--- src/rtl/parity_rx_pkg.sv ---
// -----------------------------------------------------------------------------
// parity_rx_pkg
// Shared definitions for the parity-protected serial link receiver.
//   rx_state_t     : receiver FSM states
//   START_BIT      : line level that marks the start of a frame
//   STOP_BIT       : line level required in the stop-bit slot
//   DATA_W_DEFAULT : default number of data bits per frame
// -----------------------------------------------------------------------------
package parity_rx_pkg;

   localparam logic START_BIT      = 1'b0;
   localparam logic STOP_BIT       = 1'b1;
   localparam int   DATA_W_DEFAULT = 8;

   typedef enum logic [2:0] {
      IDLE      = 3'd0,
      DATA      = 3'd1,
      PARITY    = 3'd2,
      STOP      = 3'd3,
      DONE      = 3'd4,
      WAIT_IDLE = 3'd5
   } rx_state_t;

endpackage

--- src/rtl/serial_parity_acc.sv ---
// -----------------------------------------------------------------------------
// serial_parity_acc
// Running-XOR register for serial parity. Shared by transmitter and receiver.
// Ports:
//   clk_i    : clock, rising edge
//   rst_i    : synchronous active-high reset (clears the accumulator)
//   clr_i    : synchronous clear, has priority over en_i
//   en_i     : fold bit_i into the running parity this cycle
//   bit_i    : serial bit to accumulate
//   parity_o : current running parity (XOR of all accumulated bits)
// -----------------------------------------------------------------------------
module serial_parity_acc (
   input  logic clk_i,
   input  logic rst_i,
   input  logic clr_i,
   input  logic en_i,
   input  logic bit_i,
   output logic parity_o
);

   logic parity_q;
   logic parity_d;

   always_comb begin
      parity_d = parity_q;
      if (clr_i) begin
         parity_d = 1'b0;
      end else if (en_i) begin
         parity_d = parity_q ^ bit_i;
      end
   end

   always_ff @(posedge clk_i) begin
      if (rst_i) begin
         parity_q <= 1'b0;
      end else begin
         parity_q <= parity_d;
      end
   end

   assign parity_o = parity_q;

endmodule

--- src/rtl/parity_serial_rx.sv ---
// -----------------------------------------------------------------------------
// parity_serial_rx
// Serial frame receiver with even-parity check, one bit per clock.
// Frame: start(0), DATA_W data bits LSB first, even parity bit, stop(1).
// Ports:
//   clk        : system clock, rising edge
//   reset      : synchronous active-high reset
//   in         : serial line, synchronised to clk, idles high
//   out_byte   : last accepted data word (valid with done)
//   done       : one-cycle strobe for each accepted frame
//   parity_err : (only with PARITY_ERR_OUT_EN) flags done for a frame whose
//                parity failed; 0 whenever done=0
//   state_o    : debug view of the FSM state (rx_state_t encoding)
// Build option PARITY_ERR_OUT_EN: when defined, parity failures are delivered
// with parity_err=1; when undefined they are dropped silently.
// Handshake: no backpressure. done is a single-cycle strobe; out_byte is
// meaningful in that cycle and holds its value until the next accepted frame.
// -----------------------------------------------------------------------------
module parity_serial_rx
   import parity_rx_pkg::*;
#(
   parameter int DATA_W = DATA_W_DEFAULT
) (
   input  logic              clk,
   input  logic              reset,
   input  logic              in,
   output logic [DATA_W-1:0] out_byte,
   output logic              done,
`ifdef PARITY_ERR_OUT_EN
   output logic              parity_err,
`endif
   output logic [2:0]        state_o
);

   localparam int CNT_W = (DATA_W > 1) ? $clog2(DATA_W) : 1;
   localparam logic [CNT_W-1:0] LAST_BIT = CNT_W'(DATA_W - 1);

   rx_state_t         state_q, state_d;
   logic [CNT_W-1:0]  cnt_q, cnt_d;
   logic [DATA_W-1:0] shift_q, shift_d;
   logic [DATA_W-1:0] out_byte_q, out_byte_d;
   logic              done_q, done_d;
`ifdef PARITY_ERR_OUT_EN
   logic              perr_q, perr_d;
`endif

   logic acc_clr;
   logic acc_en;
   logic acc_parity;

   serial_parity_acc u_acc (
      .clk_i    (clk),
      .rst_i    (reset),
      .clr_i    (acc_clr),
      .en_i     (acc_en),
      .bit_i    (in),
      .parity_o (acc_parity)
   );

   always_comb begin
      state_d    = state_q;
      cnt_d      = cnt_q;
      shift_d    = shift_q;
      out_byte_d = out_byte_q;
      acc_clr    = 1'b0;
      acc_en     = 1'b0;
`ifdef PARITY_ERR_OUT_EN
      perr_d     = 1'b0;
`endif

      case (state_q)
         IDLE: begin
            if (in == START_BIT) begin
               state_d = DATA;
               cnt_d   = '0;
               acc_clr = 1'b1;
            end
         end

         DATA: begin
            // LSB-first: each new bit enters at the MSB and moves down.
            shift_d             = shift_q >> 1;
            shift_d[DATA_W-1]   = in;
            acc_en              = 1'b1;
            if (cnt_q == LAST_BIT) begin
               state_d = PARITY;
            end else begin
               cnt_d = cnt_q + 1'b1;
            end
         end

         PARITY: begin
            // After this bit the accumulator is 0 for an even-parity frame.
            acc_en  = 1'b1;
            state_d = STOP;
         end

         STOP: begin
            if (in == STOP_BIT) begin
               if (!acc_parity) begin
                  state_d    = DONE;
                  out_byte_d = shift_q;
               end else begin
`ifdef PARITY_ERR_OUT_EN
                  state_d    = DONE;
                  out_byte_d = shift_q;
                  perr_d     = 1'b1;
`else
                  state_d    = IDLE;
`endif
               end
            end else begin
               state_d = WAIT_IDLE;
            end
         end

         DONE: begin
            // A low line here is the next start bit (back-to-back frames).
            if (in == START_BIT) begin
               state_d = DATA;
               cnt_d   = '0;
               acc_clr = 1'b1;
            end else begin
               state_d = IDLE;
            end
         end

         WAIT_IDLE: begin
            // Line must return high before a new start bit is honoured.
            if (in == STOP_BIT) begin
               state_d = IDLE;
            end
         end

         default: begin
            state_d = IDLE;
         end
      endcase

      done_d = (state_d == DONE);
   end

   always_ff @(posedge clk) begin
      if (reset) begin
         state_q    <= IDLE;
         cnt_q      <= '0;
         shift_q    <= '0;
         out_byte_q <= '0;
         done_q     <= 1'b0;
`ifdef PARITY_ERR_OUT_EN
         perr_q     <= 1'b0;
`endif
      end else begin
         state_q    <= state_d;
         cnt_q      <= cnt_d;
         shift_q    <= shift_d;
         out_byte_q <= out_byte_d;
         done_q     <= done_d;
`ifdef PARITY_ERR_OUT_EN
         perr_q     <= perr_d;
`endif
      end
   end

   assign out_byte = out_byte_q;
   assign done     = done_q;
   assign state_o  = state_q;
`ifdef PARITY_ERR_OUT_EN
   assign parity_err = perr_q;
`endif

endmodule

--- config.mk ---
export PLATFORM = ihp-sg13g2
export DESIGN_NAME = parity_serial_rx
export DESIGN_NICKNAME = d
export VERILOG_FILES = /design/src/rtl/parity_rx_pkg.sv /design/src/rtl/serial_parity_acc.sv /design/src/rtl/parity_serial_rx.sv
export SDC_FILE = /design/constraint.sdc
export NUM_CORES = 1
export LEC_CHECK = 0
export BUFFER_PORTS_ARGS = -buffer_cell sg13g2_buf_2
export CAP_MARGIN = 10
export CELL_PAD_IN_SITES_DETAIL_PLACEMENT = 1
export CELL_PAD_IN_SITES_GLOBAL_PLACEMENT = 1
export CORE_ASPECT_RATIO = 1.1
export CORE_MARGIN = 18
export CORE_UTILIZATION = 40
export CTS_BUF_LIST = sg13g2_buf_16
export DETAILED_ROUTE_END_ITERATION = 6
export PLACE_DENSITY = 0.7
export RECOVER_POWER = 100
export SLEW_MARGIN = 20
export SYNTH_ARGS = -nofsm -noshare
export SYNTH_HDL_FRONTEND = slang
export SYNTH_SLANG_ARGS = --single-unit
--- constraint.sdc ---
create_clock -name clk -period 1.1 [get_ports clk]
set_input_delay 0.11 -clock clk [delete_from_list [all_inputs] [get_ports clk]]
set_output_delay 0.11 -clock clk [all_outputs]
set_load 0.01 [all_outputs]
## Word level (Yosys, flattened, before mapping)

Cells that the tools add are included.

- Register bits: 24
- Output and inout bits: 12
- Word-level logic and storage cells: 38
- Bits of input ports: 3

- Bitwise operators: 2
- Reduce and logical (&&, ||, !) cells: 7
- Add/subtract/negate cells: 1
- Multiplexer cells: 13
- Equality and inequality tests: 9

Operators with widths:

| cell | number |
|---|---|
| $mux 3 | 7 |
| $pmux 3 s6 | 1 |
| $eq 3x3->1 const B | 4 |
| $eq 3x2->1 const B | 2 |
| $pmux 3 s2 | 1 |
| $reduce_and 3->1 | 2 |
| $reduce_or 2->1 | 3 |
| $mux 1 | 4 |
| $ne 2x2->1 const B | 2 |
| $add 3x1->3 const B | 1 |
| $eq 3x1->1 const B | 1 |
| $logic_not 3->1 | 1 |
| $reduce_bool 2->1 | 1 |
| $not 1->1 | 1 |
| $xor 1x1->1 | 1 |

## Longest topological paths before layout

Gate-level depths: netlist of the first run.

- Word-level depth: 4
- Depth in mapped cells: 6
- Mapped depth without buffers: 3

## By module

From an unflattened synthesis of the first run, not the netlist that was laid out.

- Cell total of the unflattened synthesis: 125
- Area, all modules: 2249.8 um2

By module, submodules not included:

| module | area each (um2) | seq. area each (um2) | cells each | instances |
|---|---|---|---|---|
| parity_serial_rx | 2151.8 | 1126.7 | 120 | 1 |
| serial_parity_acc | 98.0 | 49.0 | 5 | 1 |

## Worst setup path before layout of the first run

No wires, ideal clock.

- Kind: reg-to-reg
- Start point: register state_q[0], in the netlist state_o[0]
- End point: register out_byte_q[0], in the netlist out_byte[0]
- Setup time: 0.122 ns
- Buffers on the path: 3
- Data required time: 0.978 ns
- Arrival time: 0.898 ns
- Cell stages (with the launch flop): 7
- Clock period less this slack: 1.020 ns
- Slack: 0.080 ns
- Cell sequence: dfrbpq_1 buf_16 nor2b_2 buf_8 and3_1 buf_8 mux2_1

- Cells in the longest elaborated chain, start to end: 2

RTL lines:

| item | RTL line | RTL |
|---|---|---|
| start: declaration | parity_serial_rx.sv:38 | `rx_state_t state_q, state_d;` |
| start signal: assignment | parity_serial_rx.sv:154 | `state_q <= state_d;` |
| $eq 3x2->1 | parity_serial_rx.sv:71 | `case (state_q)` |
| $reduce_and 3->1 (no line) | n/a |  |
| end signal: assignment | parity_serial_rx.sv:157 | `out_byte_q <= out_byte_d;` |
| end: declaration | parity_serial_rx.sv:41 | `logic [DATA_W-1:0] out_byte_q, out_byte_d;` |

No other way between the ends.
A chain may end at the register's enable or synchronous reset.

## Final worst setup path of the first run

- Start point: register state_q[0], in the netlist state_o[0]
- End point: register out_byte_q[6], in the netlist out_byte[6]

Same word-level chain as after synthesis.

==> flow_metrics.py, run 1 <==
metrics = {
    "outcome": {
        "status": "completed",
    },
    "cts": {
        "post_cts.repair.setup_buffers": 0,
        "clock_sinks": 24,
        "cts.root.buffer_cell": "buf_16",
        "cts_max_level": 2,
        "cts_max_path_buffers": 2,
        "cts_tree": "done",
        "cts_buffers": 5,
        "clk_pin_slew_ns": 0.02,
        "clk_latency_ns": 0.13,
    },
    "worst_setup_path": {
        "critPathLaunchType": "register",
        "critPathBufInv": 1,
        "critPathCaptureType": "register",
        "critical_path_arrival_ns": 1.06,
        "slowest_stage": "dfrbpq_1",
        "worst-setup-path-type": "register to register",
        "max_stage_delay_ns": 0.24,
        "crit_fanout": 8,
        "crit_family": "simple AND/OR/NAND/NOR gates",
        "crit_chain": "nor2b_1 > and3_1 > buf_2 > mux2_1",
        "required_ns": 1.11,
    },
    "power_and_ir_drop": {
        "p_leak_nw": 163,
        "pwr-share-comb_pct": 3.4,
        "peakVddDrop_mv": 5.23,
        "pwr-share-clk_pct": 41.4,
        "switching_share_pct": 14.0,
        "powerDensity_nw_per_um2": 789,
        "pwr-share-seq_pct": 55.2,
        "net-switching-power_mw": 0.306,
        "p_int_mw": 1.88,
    },
    "timing": {
        "tns_ns": 0,
        "finalCritPeriodShare_pct": 94.7,
        "clock_skew_ns": 0.00161,
        "slew_headroom_pct": 93.1,
        "setup_violations": 0,
        "maxSlewViolCount": 0,
        "fmax_mhz": 960,
        "hold_violations": 0,
        "timing.final.crit_period_ns": 1.04,
        "drv_fanout": 0,
        "fin_ws_ns": 0.0581,
        "worst_pin_slew_ns": 0.173,
        "grt_setup_unrepaired": "no",
    },
    "floorplan": {
        "die_area_um2": 12600,
        "tap_cells": 0,
        "die_h_um": 116,
        "die_x_um": 109,
        "design.core.area_um2": 5440,
        "initial_utilization_pct": 42.6,
        "rows": 20,
        "io_pins": 15,
    },
    "synthesis": {
        "synth_cells": 127,
        "synth_area_leaders": "dfrbpq_1 51%, nor2b_1 8.2%, mux2_1 6.3%",
        "synth_area_um2": 2320,
        "synth.distinct_cells": 28,
        "syn_area_per_cell_um2": 18.3,
        "synth_area_leader_cell": "dfrbpq_1",
        "yosysWarnings": 1,
        "ys_ff_latch": 24,
        "ys_seq_area_share_pct": 50.7,
        "netlist.area_leader.share_pct": 50.7,
    },
    "detailed_routing": {
        "wl_metal3_um": 1540,
        "drc": 0,
        "ant_nets": 0,
        "finalWirelength_um": 3880,
        "viasPerCell": 5.62,
        "drtIter0Drc": 37,
        "metal2_length_um": 2320,
        "wl_per_cell_um": 22.4,
        "metal4_length_um": 13,
        "dr.pass1.iters": 4,
        "num_vias": 973,
    },
    "global_route": {
        "grt_start_max_net_pins": 9,
        "grt_pass1_vias": 1067,
        "metal3_usage_pct": 6.30,
        "metal4_usage_pct": 0.0376,
        "grtUsageTotal_pct": 4.54,
        "grt_use_metal2_pct": 12.7,
        "antenna_found_initial": 0,
        "grt_pass1_wl_um": 6480,
        "grt_overflow": 0,
        "busiest_layer": "Metal2",
    },
    "cells_and_area": {
        "nFillCells": 371,
        "antennaDiodeCount": 0,
        "drive_gt1_share_pct": 6.94,
        "nets": 178,
        "syn_to_final_growth_pct": 19.8,
    },
    "placement": {
        "gp_congestion": 0.463,
        "io_buffer_count": 14,
        "post-place-ws_ns": 0.0857,
        "hpwl_um": 2990,
    },
    "flow_run": {
        "cap_violations": 0,
    },
    "hold_path": {
        "worstHoldPathType": "input port to register",
    },
}
## cell usage after synthesis, drive strengths merged
library cell	count
nor4	1
nand4	1
and2	1
nor2	1
or3	1
o21ai	12
a21oi	12
nor2b	22
dfrbpq	24
nor3	4
inv	3
or4	3
and3	2
nand3b	10
mux2	8
buf	11
and4	2
nand2b	1
xor2	2
nand2	2
a22oi	1
tiehi	1
nand3	1
xnor2	1
## layout make-up
type / instances / area [µm²] / area share [%]
Multi-Input combinational cell: 88 / 963 / 34.7
Tie cell: 24 / 174 / 6.27
Sequential cell: 24 / 1180 / 42.3
Inverter: 3 / 16.3 / 0.588
Timing Repair Buffer: 29 / 221 / 7.97
Clock buffer: 5 / 227 / 8.16
## flip-flops by register name, indices dropped and copies added, names as in the netlist
name,flops
cnt_q,3
shift_q,8
out_byte,8
u_acc.parity_o,1
done,1
state_o,3
## placed cells by master (no fill, tap or decap), drive strengths merged, types with 2 or more instances in the layout
| cell type | n |
|---|---|
| a21oi | 12 |
| and3 | 2 |
| and4 | 2 |
| buf | 34 |
| dfrbpq | 24 |
| inv | 3 |
| mux2 | 8 |
| nand2 | 2 |
| nand3b | 10 |
| nor2b | 22 |
| nor3 | 4 |
| o21ai | 12 |
| or4 | 3 |
| tiehi | 24 |
| xor2 | 2 |
## metal layers
layer / up-vias / share of wire (%)
Metal1: 531 / -
Metal2: 436 / 60
Metal3: 6 / 40
Metal4: 0 / 0.34
Metal5: - / 0
## cells by family after synthesis
family	synth area share, %
xor gates and xnor gates	1.88
other	0.313
DFF	50.7
buffers and inverters	7.28
and+or+nand+nor	23.7
muxes	6.26
AOI/OAI and AO/OA	9.86
## worst paths after layout
check,from,endpoint,slack (ns),cells after the start
worst min register to register,shift_q[0],shift_q[0],0.31,2
worst max-delay path,state_o[0],out_byte[6],0.06,4
worst min-delay path,reset,cnt_q[2],0.17,2
worst max register to register,state_o[0],out_byte[6],0.06,4
## power groups by stage
stage                     registers (mW)  logic (mW)  clock network (mW)
after floorplan                     1.21      0.0667                   0
after global placement              1.22      0.0706                   0
after detailed placement            1.22      0.0733                   0
after CTS                           1.21      0.0740               0.926
after global routing                1.21      0.0839               0.958
final                               1.21      0.0741               0.908
## repair_timing
action | in CTS | in global routing
hold endpoints to repair | 0 | 0
resized for setup | 0 | 2
hold buffers | 0 | 0
setup endpoints to repair | 0 | 8
## metrics by stage
stage          total power [mW]  util [%]  instance area [µm²]  cells  hold slack (ns)
3_5_place_dp               1.29      47.4                 2580    168            0.300
5_1_grt                    2.25      51.0                 2780    173            0.171
4_1_cts                    2.21      51.5                 2810    173            0.167
2_1_floorplan              1.28         -                 2490    150            0.227
6_report                   2.19      51.0                 2780    173            0.171
3_3_place_gp               1.29      47.4                 2580    168            0.296
Note: power is estimated with default switching activity, not from simulation.
==> run 2: changes to the inputs <==
--- a/config.mk
+++ b/config.mk
@@ -16,6 +16,7 @@
 export DETAILED_ROUTE_END_ITERATION = 6
 export PLACE_DENSITY = 0.7
 export RECOVER_POWER = 100
+export SETUP_SLACK_MARGIN = 0.3
 export SLEW_MARGIN = 20
 export SYNTH_ARGS = -nofsm -noshare
 export SYNTH_HDL_FRONTEND = slang
==> constraint.sdc (replaced) <==
create_clock -name clk -period 1.1 [get_ports clk]
set_input_delay 0.11 -clock clk [delete_from_list [all_inputs] [get_ports clk]]
set_output_delay 0.11 -clock clk [all_outputs]
set_load 0.1 [all_outputs]
==> run 2 against run 1 <==
Net effect:
- clock skew is essentially flat
- final area increased by 9.5%
- clock-buffer cell count unchanged
- sequential power hardly changed
- sequential cell count unchanged
- non-clock buffer count is 18 higher
- worst setup slack better by 0.093 ns
- routed wire length increased by 10%
- maximum frequency increased by 9.8%
- via count is 7.3% higher
- die area did not move
==> flow_metrics.py, run 2 (synthesis results as in run 1) <==
metrics = {
    "cells_and_area": {
        "drive_gt1_share_pct": 13.4,
        "final_cell_mix": "36 x buf_1, 24 x tiehi, 21 x dfrbpq_1",
        "final_core_util_pct": 55.9,
        "syn_to_final_growth_pct": 31.1,
        "antennaDiodeCount": 0,
        "nets": 196,
        "nFillCells": 380,
        "final_common_cell": "buf_1",
    },
    "detailed_routing": {
        "ant_nets": 0,
        "num_vias": 1044,
        "wl_metal3_um": 1600,
        "drtIter0Drc": 45,
        "metal4_length_um": 21,
        "metal2_length_um": 2640,
        "drc": 0,
        "dr.pass1.iters": 4,
        "wl_per_cell_um": 22.0,
        "viasPerCell": 5.38,
        "finalWirelength_um": 4260,
    },
    "global_route": {
        "grtUsageTotal_pct": 5.07,
        "grt_pass1_vias": 1129,
        "grt_overflow": 0,
        "antenna_found_initial": 0,
        "busiest_layer": "Metal2",
        "grt_use_metal2_pct": 14.6,
        "grt_pass1_wl_um": 7060,
        "metal3_usage_pct": 6.72,
        "metal4_usage_pct": 0,
        "grt_start_max_net_pins": 9,
    },
    "flow_run": {
        "cap_violations": 0,
    },
    "timing": {
        "grt_setup_unrepaired": "yes",
        "slew_headroom_pct": 83.2,
        "drv_fanout": 0,
        "fmax_mhz": 1050,
        "setup_violations": 0,
        "worst_pin_slew_ns": 0.422,
        "finalCritPeriodShare_pct": 86.3,
        "hold_violations": 0,
        "maxSlewViolCount": 0,
        "timing.final.crit_period_ns": 0.949,
        "clock_skew_ns": 0.00197,
    },
    "worst_setup_path": {
        "critical_path_arrival_ns": 0.84,
        "required_ns": 0.99,
        "reg2reg_setup_slack_ns": 0.21,
        "worst-setup-path-type": "register to primary output",
        "crit_fanout": 4,
        "critPathCaptureType": "primary output",
        "critPathLaunchType": "register",
    },
    "cts": {
        "clk_latency_ns": 0.13,
        "cts_buffers": 5,
        "cts_tree": "done",
        "clock_sinks": 24,
        "cts.root.buffer_cell": "buf_16",
        "cts_max_level": 2,
        "clk_pin_slew_ns": 0.02,
        "cts.hold.buffers_added": 0,
        "cts_max_path_buffers": 2,
    },
    "floorplan": {
        "die_area_um2": 12600,
        "die_h_um": 116,
        "tap_cells": 0,
        "die_x_um": 109,
        "initial_utilization_pct": 42.6,
        "io_pins": 15,
        "rows": 20,
        "design.core.area_um2": 5440,
    },
    "placement": {
        "hpwl_um": 2850,
        "gp_congestion": 0.468,
        "io_buffer_count": 14,
    },
    "power_and_ir_drop": {
        "peakVddDrop_mv": 2.22,
        "powerDensity_nw_per_um2": 744,
        "power_mw": 2.26,
        "p_leak_nw": 145,
    },
    "hold_path": {
        "worstHoldPathType": "input port to register",
    },
    "outcome": {
        "status": "completed",
    },
}
[run 2: where the power goes]
| group | internal [mW] | switching [mW] |
|---|---|---|
| Sequential | 1.20 | 0.00870 |
| Combinational | 0.0457 | 0.0648 |
| Clock | 0.670 | 0.274 |
| Total | 1.91 | 0.347 |
[run 2: cell type report]
type	instances	area, µm²	area share, %
clock inverter	3	16.3	0.537
sequential	24	1180	38.8
clock buffer	5	227	7.46
multi-input combinational	88	1000	32.9
tie	24	174	5.73
timing repair buffer	47	425	14.0
inverter	3	16.3	0.537
[run 2: through the flow]
step                      setup WS [ns]  hold slack [ns]  area, µm²  std cells  setup TNS, ns
after floorplan                 -0.0555            0.227       2540        150         -0.444
after global placement            0.173            0.284       2580        166              0
after detailed placement          0.117            0.286       2580        166              0
after CTS                         0.269            0.148       2980        191              0
after global routing              0.107            0.165       3040        194              0
final                             0.151            0.154       3040        194              0
[run 2: per-layer routing]
layer	vias up	share of wire, %
Metal1	569	-
Metal2	469	62
Metal3	6	38
Metal4	0	0.49
Metal5	-	0
[run 2: worst max-delay path, stage by stage, from the launching register on]
cell      delay, ns
dfrbpq_2       0.20
buf_1          0.08
buf_2          0.09
buf_1          0.35
[run 2: timing repair]
item,4_1_cts,5_1_grt
pin swaps,1,5
gates cloned,0,0
gates resized for setup,9,18
endpoints found under the setup margin,24,25
setup buffers,17,3
[run 2: path summary, 6_finish.rpt]
path                end  startpoint  cells after the start
max reg2reg    cnt_q[2]  state_o[0]                      5
min          shift_q[1]       reset                      2
min reg2reg  shift_q[0]  shift_q[0]                      2
max          state_o[0]  state_o[0]                      3
==> run 3: changes to the inputs <==
--- a/config.mk
+++ b/config.mk
@@ -5,6 +5,7 @@
 export SDC_FILE = /design/constraint.sdc
 export NUM_CORES = 1
 export LEC_CHECK = 0
+export ABC_AREA = 1
 export BUFFER_PORTS_ARGS = -buffer_cell sg13g2_buf_2
 export CAP_MARGIN = 10
 export CELL_PAD_IN_SITES_DETAIL_PLACEMENT = 1
@@ -14,10 +15,12 @@
 export CORE_UTILIZATION = 40
 export CTS_BUF_LIST = sg13g2_buf_16
 export DETAILED_ROUTE_END_ITERATION = 6
-export PLACE_DENSITY = 0.7
+export GPL_TIMING_DRIVEN = 0
+export PLACE_DENSITY = 0.72
 export RECOVER_POWER = 100
 export SETUP_SLACK_MARGIN = 0.3
 export SLEW_MARGIN = 20
 export SYNTH_ARGS = -nofsm -noshare
 export SYNTH_HDL_FRONTEND = slang
 export SYNTH_SLANG_ARGS = --single-unit
+export TNS_END_PERCENT = 5
==> run 3 against run 2 <==
Net effect:
- combinational power is 5% higher
- clock skew is 0.00069 ns lower
- critical path depth is 6 higher
- cell count is 4.6% lower
- power is 1.4% higher
- final area is 7.8% lower
- core utilization is 2.6 points higher
- synthesized area is 14% lower
- routed wire length is 7.7% lower
- worst setup slack worse by 0.026 ns
- first-iteration DRC count is 6.7% higher
- critical path type is now register to register
- highest routed layer unchanged
==> flow_metrics.py, run 3 <==
metrics = {
    "outcome": {
        "status": "completed",
    },
    "detailed_routing": {
        "wl_per_cell_um": 21.3,
        "viasPerCell": 5.19,
        "drc": 0,
        "dr.pass1.iters": 4,
        "finalWirelength_um": 3930,
        "drtIter0Drc": 48,
        "num_vias": 960,
        "ant_nets": 0,
    },
    "floorplan": {
        "die_x_um": 103,
        "die_h_um": 110,
        "die_area_um2": 11400,
        "rows": 19,
        "design.core.area_um2": 4790,
        "tap_cells": 0,
        "initial_utilization_pct": 41.6,
        "io_pins": 15,
    },
    "synthesis": {
        "synth-simple-area-share_pct": 21.9,
        "netlist.area_leader.share_pct": 59.0,
        "yosys.area_share.xor_xnor_pct": 1.46,
        "synth_compound_area_share_pct": 10.9,
        "synth_cells": 120,
        "synth_area_leaders": "dfrbpq_1 59%, nor2_1 6.9%, a21oi_1 6.8%",
        "yosysMostFrequentCell": "dfrbpq_1",
        "synth.distinct_cells": 18,
        "synth.area.mux_share_pct": 0,
        "synth_comb_area_leader": "simple AND/OR/NAND/NOR gates",
        "synth_area_leader_cell": "dfrbpq_1",
        "synth_area_um2": 1990,
        "yosysWarnings": 1,
        "ys_ff_latch": 24,
        "synth_common_cells": "24 x dfrbpq_1, 19 x nor2_1, 15 x a21oi_1, 11 x inv_1",
        "synth_ff_type": "dfrbpq_1",
        "ys_seq_area_share_pct": 59.0,
        "syn_area_per_cell_um2": 16.6,
    },
    "cells_and_area": {
        "syn_to_final_growth_pct": 40.7,
        "nets": 187,
        "antennaDiodeCount": 0,
        "drive_gt1_share_pct": 18.9,
        "design_area_um2": 2800,
        "final_core_util_pct": 58.5,
        "final_common_cell": "buf_1",
        "final_cell_mix": "29 x buf_1, 24 x tiehi, 21 x dfrbpq_1",
    },
    "timing": {
        "setup_violations": 0,
        "fin_ws_ns": 0.125,
        "fmax_mhz": 1030,
        "timing.final.crit_period_ns": 0.975,
        "clock_skew_ns": 0.00129,
        "slew_headroom_pct": 83.3,
        "finalCritPeriodShare_pct": 88.6,
        "drv_fanout": 0,
        "worst_pin_slew_ns": 0.419,
        "hold_violations": 0,
        "grt_setup_unrepaired": "yes",
        "maxSlewViolCount": 0,
    },
    "global_route": {
        "busiest_layer": "Metal2",
        "grt_pass1_wl_um": 6110,
        "grt_start_max_net_pins": 9,
        "metal3_usage_pct": 7.21,
        "metal4_usage_pct": 0,
        "grt_use_metal2_pct": 13.8,
        "antenna_found_initial": 0,
        "grt_overflow": 0,
        "grt_pass1_vias": 1007,
        "grtUsageTotal_pct": 5.03,
    },
    "worst_setup_path": {
        "critPathCaptureType": "register",
        "critical_path_arrival_ns": 0.98,
        "r2r_end": "state_o[0]",
        "critPathCapture": "state_o[0]",
        "required_ns": 1.11,
        "r2r_cells": 9,
        "reg2reg_setup_slack_ns": 0.13,
        "crit_top_cell": "buf_1",
        "max_stage_delay_ns": 0.19,
        "crit_chain": "inv_4 > nor2_1 > buf_1 > buf_1 > buf_1 > buf_1 > a21oi_1 > nor3_1 > nor2_1",
        "critPathBufInv": 5,
        "worst-setup-path-type": "register to register",
        "slowest_stage": "dfrbpq_2",
        "cp.depth": 9,
        "crit_start": "state_o[0]",
        "crit_fanout": 3,
        "critPathLaunchType": "register",
        "rr_startpoint": "state_o[0]",
        "crit_family": "buffers and inverters",
    },
    "power_and_ir_drop": {
        "peakVddDrop_mv": 9.71,
        "powerDensity_nw_per_um2": 818,
        "p_leak_nw": 123,
    },
    "cts": {
        "clk_pin_slew_ns": 0.02,
        "cts_max_path_buffers": 2,
        "cts_max_level": 2,
        "cts.root.buffer_cell": "buf_16",
        "cts_tree": "done",
        "clk_latency_ns": 0.13,
        "cts_buffers": 5,
        "clock_sinks": 24,
    },
    "placement": {
        "io_buffer_count": 14,
        "gp_congestion": 0.436,
        "place_area_um2": 2330,
        "hpwl_um": 2660,
        "post-place-ws_ns": -0.0135,
    },
    "flow_run": {
        "cap_violations": 0,
    },
    "hold_path": {
        "worstHoldPathType": "input port to register",
    },
}
run 3: cell types whose count changed in the layout (fill, tap and decap cells not counted), moves of 7 or more:
cell      delta
nor2b_1     -20
buf_1        -7
nand3b_1    -10
nor2_2       +8
nand2_1      +8
nor2_1      +13
mux2_1       -8
inv_1        +8
run 3: logic make-up (layout without fill, tap and decap cells):
logic type,after synthesis,after routing
xor gates and xnor gates,2,2
DFF,24,24
buffers and inverters,17,59
AOI/OAI and AO/OA,24,24
other,1,24
and+or+nand+nor,52,52
run 3: timing repair:
action | 4_1_cts | 5_1_grt
endpoints found under the setup margin | 22 | 24
setup buffers | 12 | 3
pin swaps | 7 | 6
hold buffers | 0 | 0
gates cloned | 0 | 0
resized for setup | 18 | 9
run 3: layout make-up:
type | instances | area [µm²]
Inverter | 14 | 99.8
Clock buffer | 5 | 227
Fill cell | 322 | 1990
Tie cell | 24 | 174
Timing Repair Buffer | 34 | 330
Clock inverter | 3 | 16.3
Buffer | 3 | 38.1
Multi-Input combinational cell | 78 | 737
Sequential cell | 24 | 1180
run 3: worst min path at each step:
| stage | startpoint | to | slack, ns | cells after the start |
|---|---|---|---|---|
| floorplan | reset | out_byte[0] | 0.17 | 1 |
| global route | reset | out_byte[0] | 0.14 | 2 |
| global placement | reset | out_byte[0] | 0.27 | 2 |
| CTS | reset | out_byte[7] | 0.12 | 2 |
| detailed placement | reset | out_byte[7] | 0.27 | 2 |
| finish | reset | out_byte[1] | 0.14 | 2 |
run 3: layer usage:
layer / share of wire [%] / up-vias / routed length [µm]
Metal5: 0 / - / 0
Metal2: 60 / 424 / 2340
Metal4: 2.5 / 0 / 99
Metal3: 38 / 21 / 1490
Metal1: - / 515 / -
run 3: worst reg2reg max path: stages, from the launching register on:
cell,delay [ns]
dfrbpq_2,0.19
inv_4,0.03
nor2_1,0.10
buf_1,0.11
buf_1,0.07
buf_1,0.07
buf_1,0.07
a21oi_1,0.04
nor3_1,0.12
nor2_1,0.05
run 3: report_power, final:
group | total, mW | internal, mW | switching (mW)
sequential | 1.24 | 1.22 | 0.0181
clock | 0.934 | 0.670 | 0.264
combinational | 0.117 | 0.0394 | 0.0781
run 3: per-stage QoR:
step / setup TNS (ns) / hold slack (ns) / power, mW / cells
finish: 0 / 0.141 / 2.29 / 185
global route: 0 / 0.142 / 2.37 / 185
CTS: 0 / 0.120 / 2.30 / 182
detailed placement: -0.0249 / 0.268 / 1.35 / 162
global placement: 0 / 0.267 / 1.34 / 157
floorplan: 0 / 0.169 / 1.32 / 143
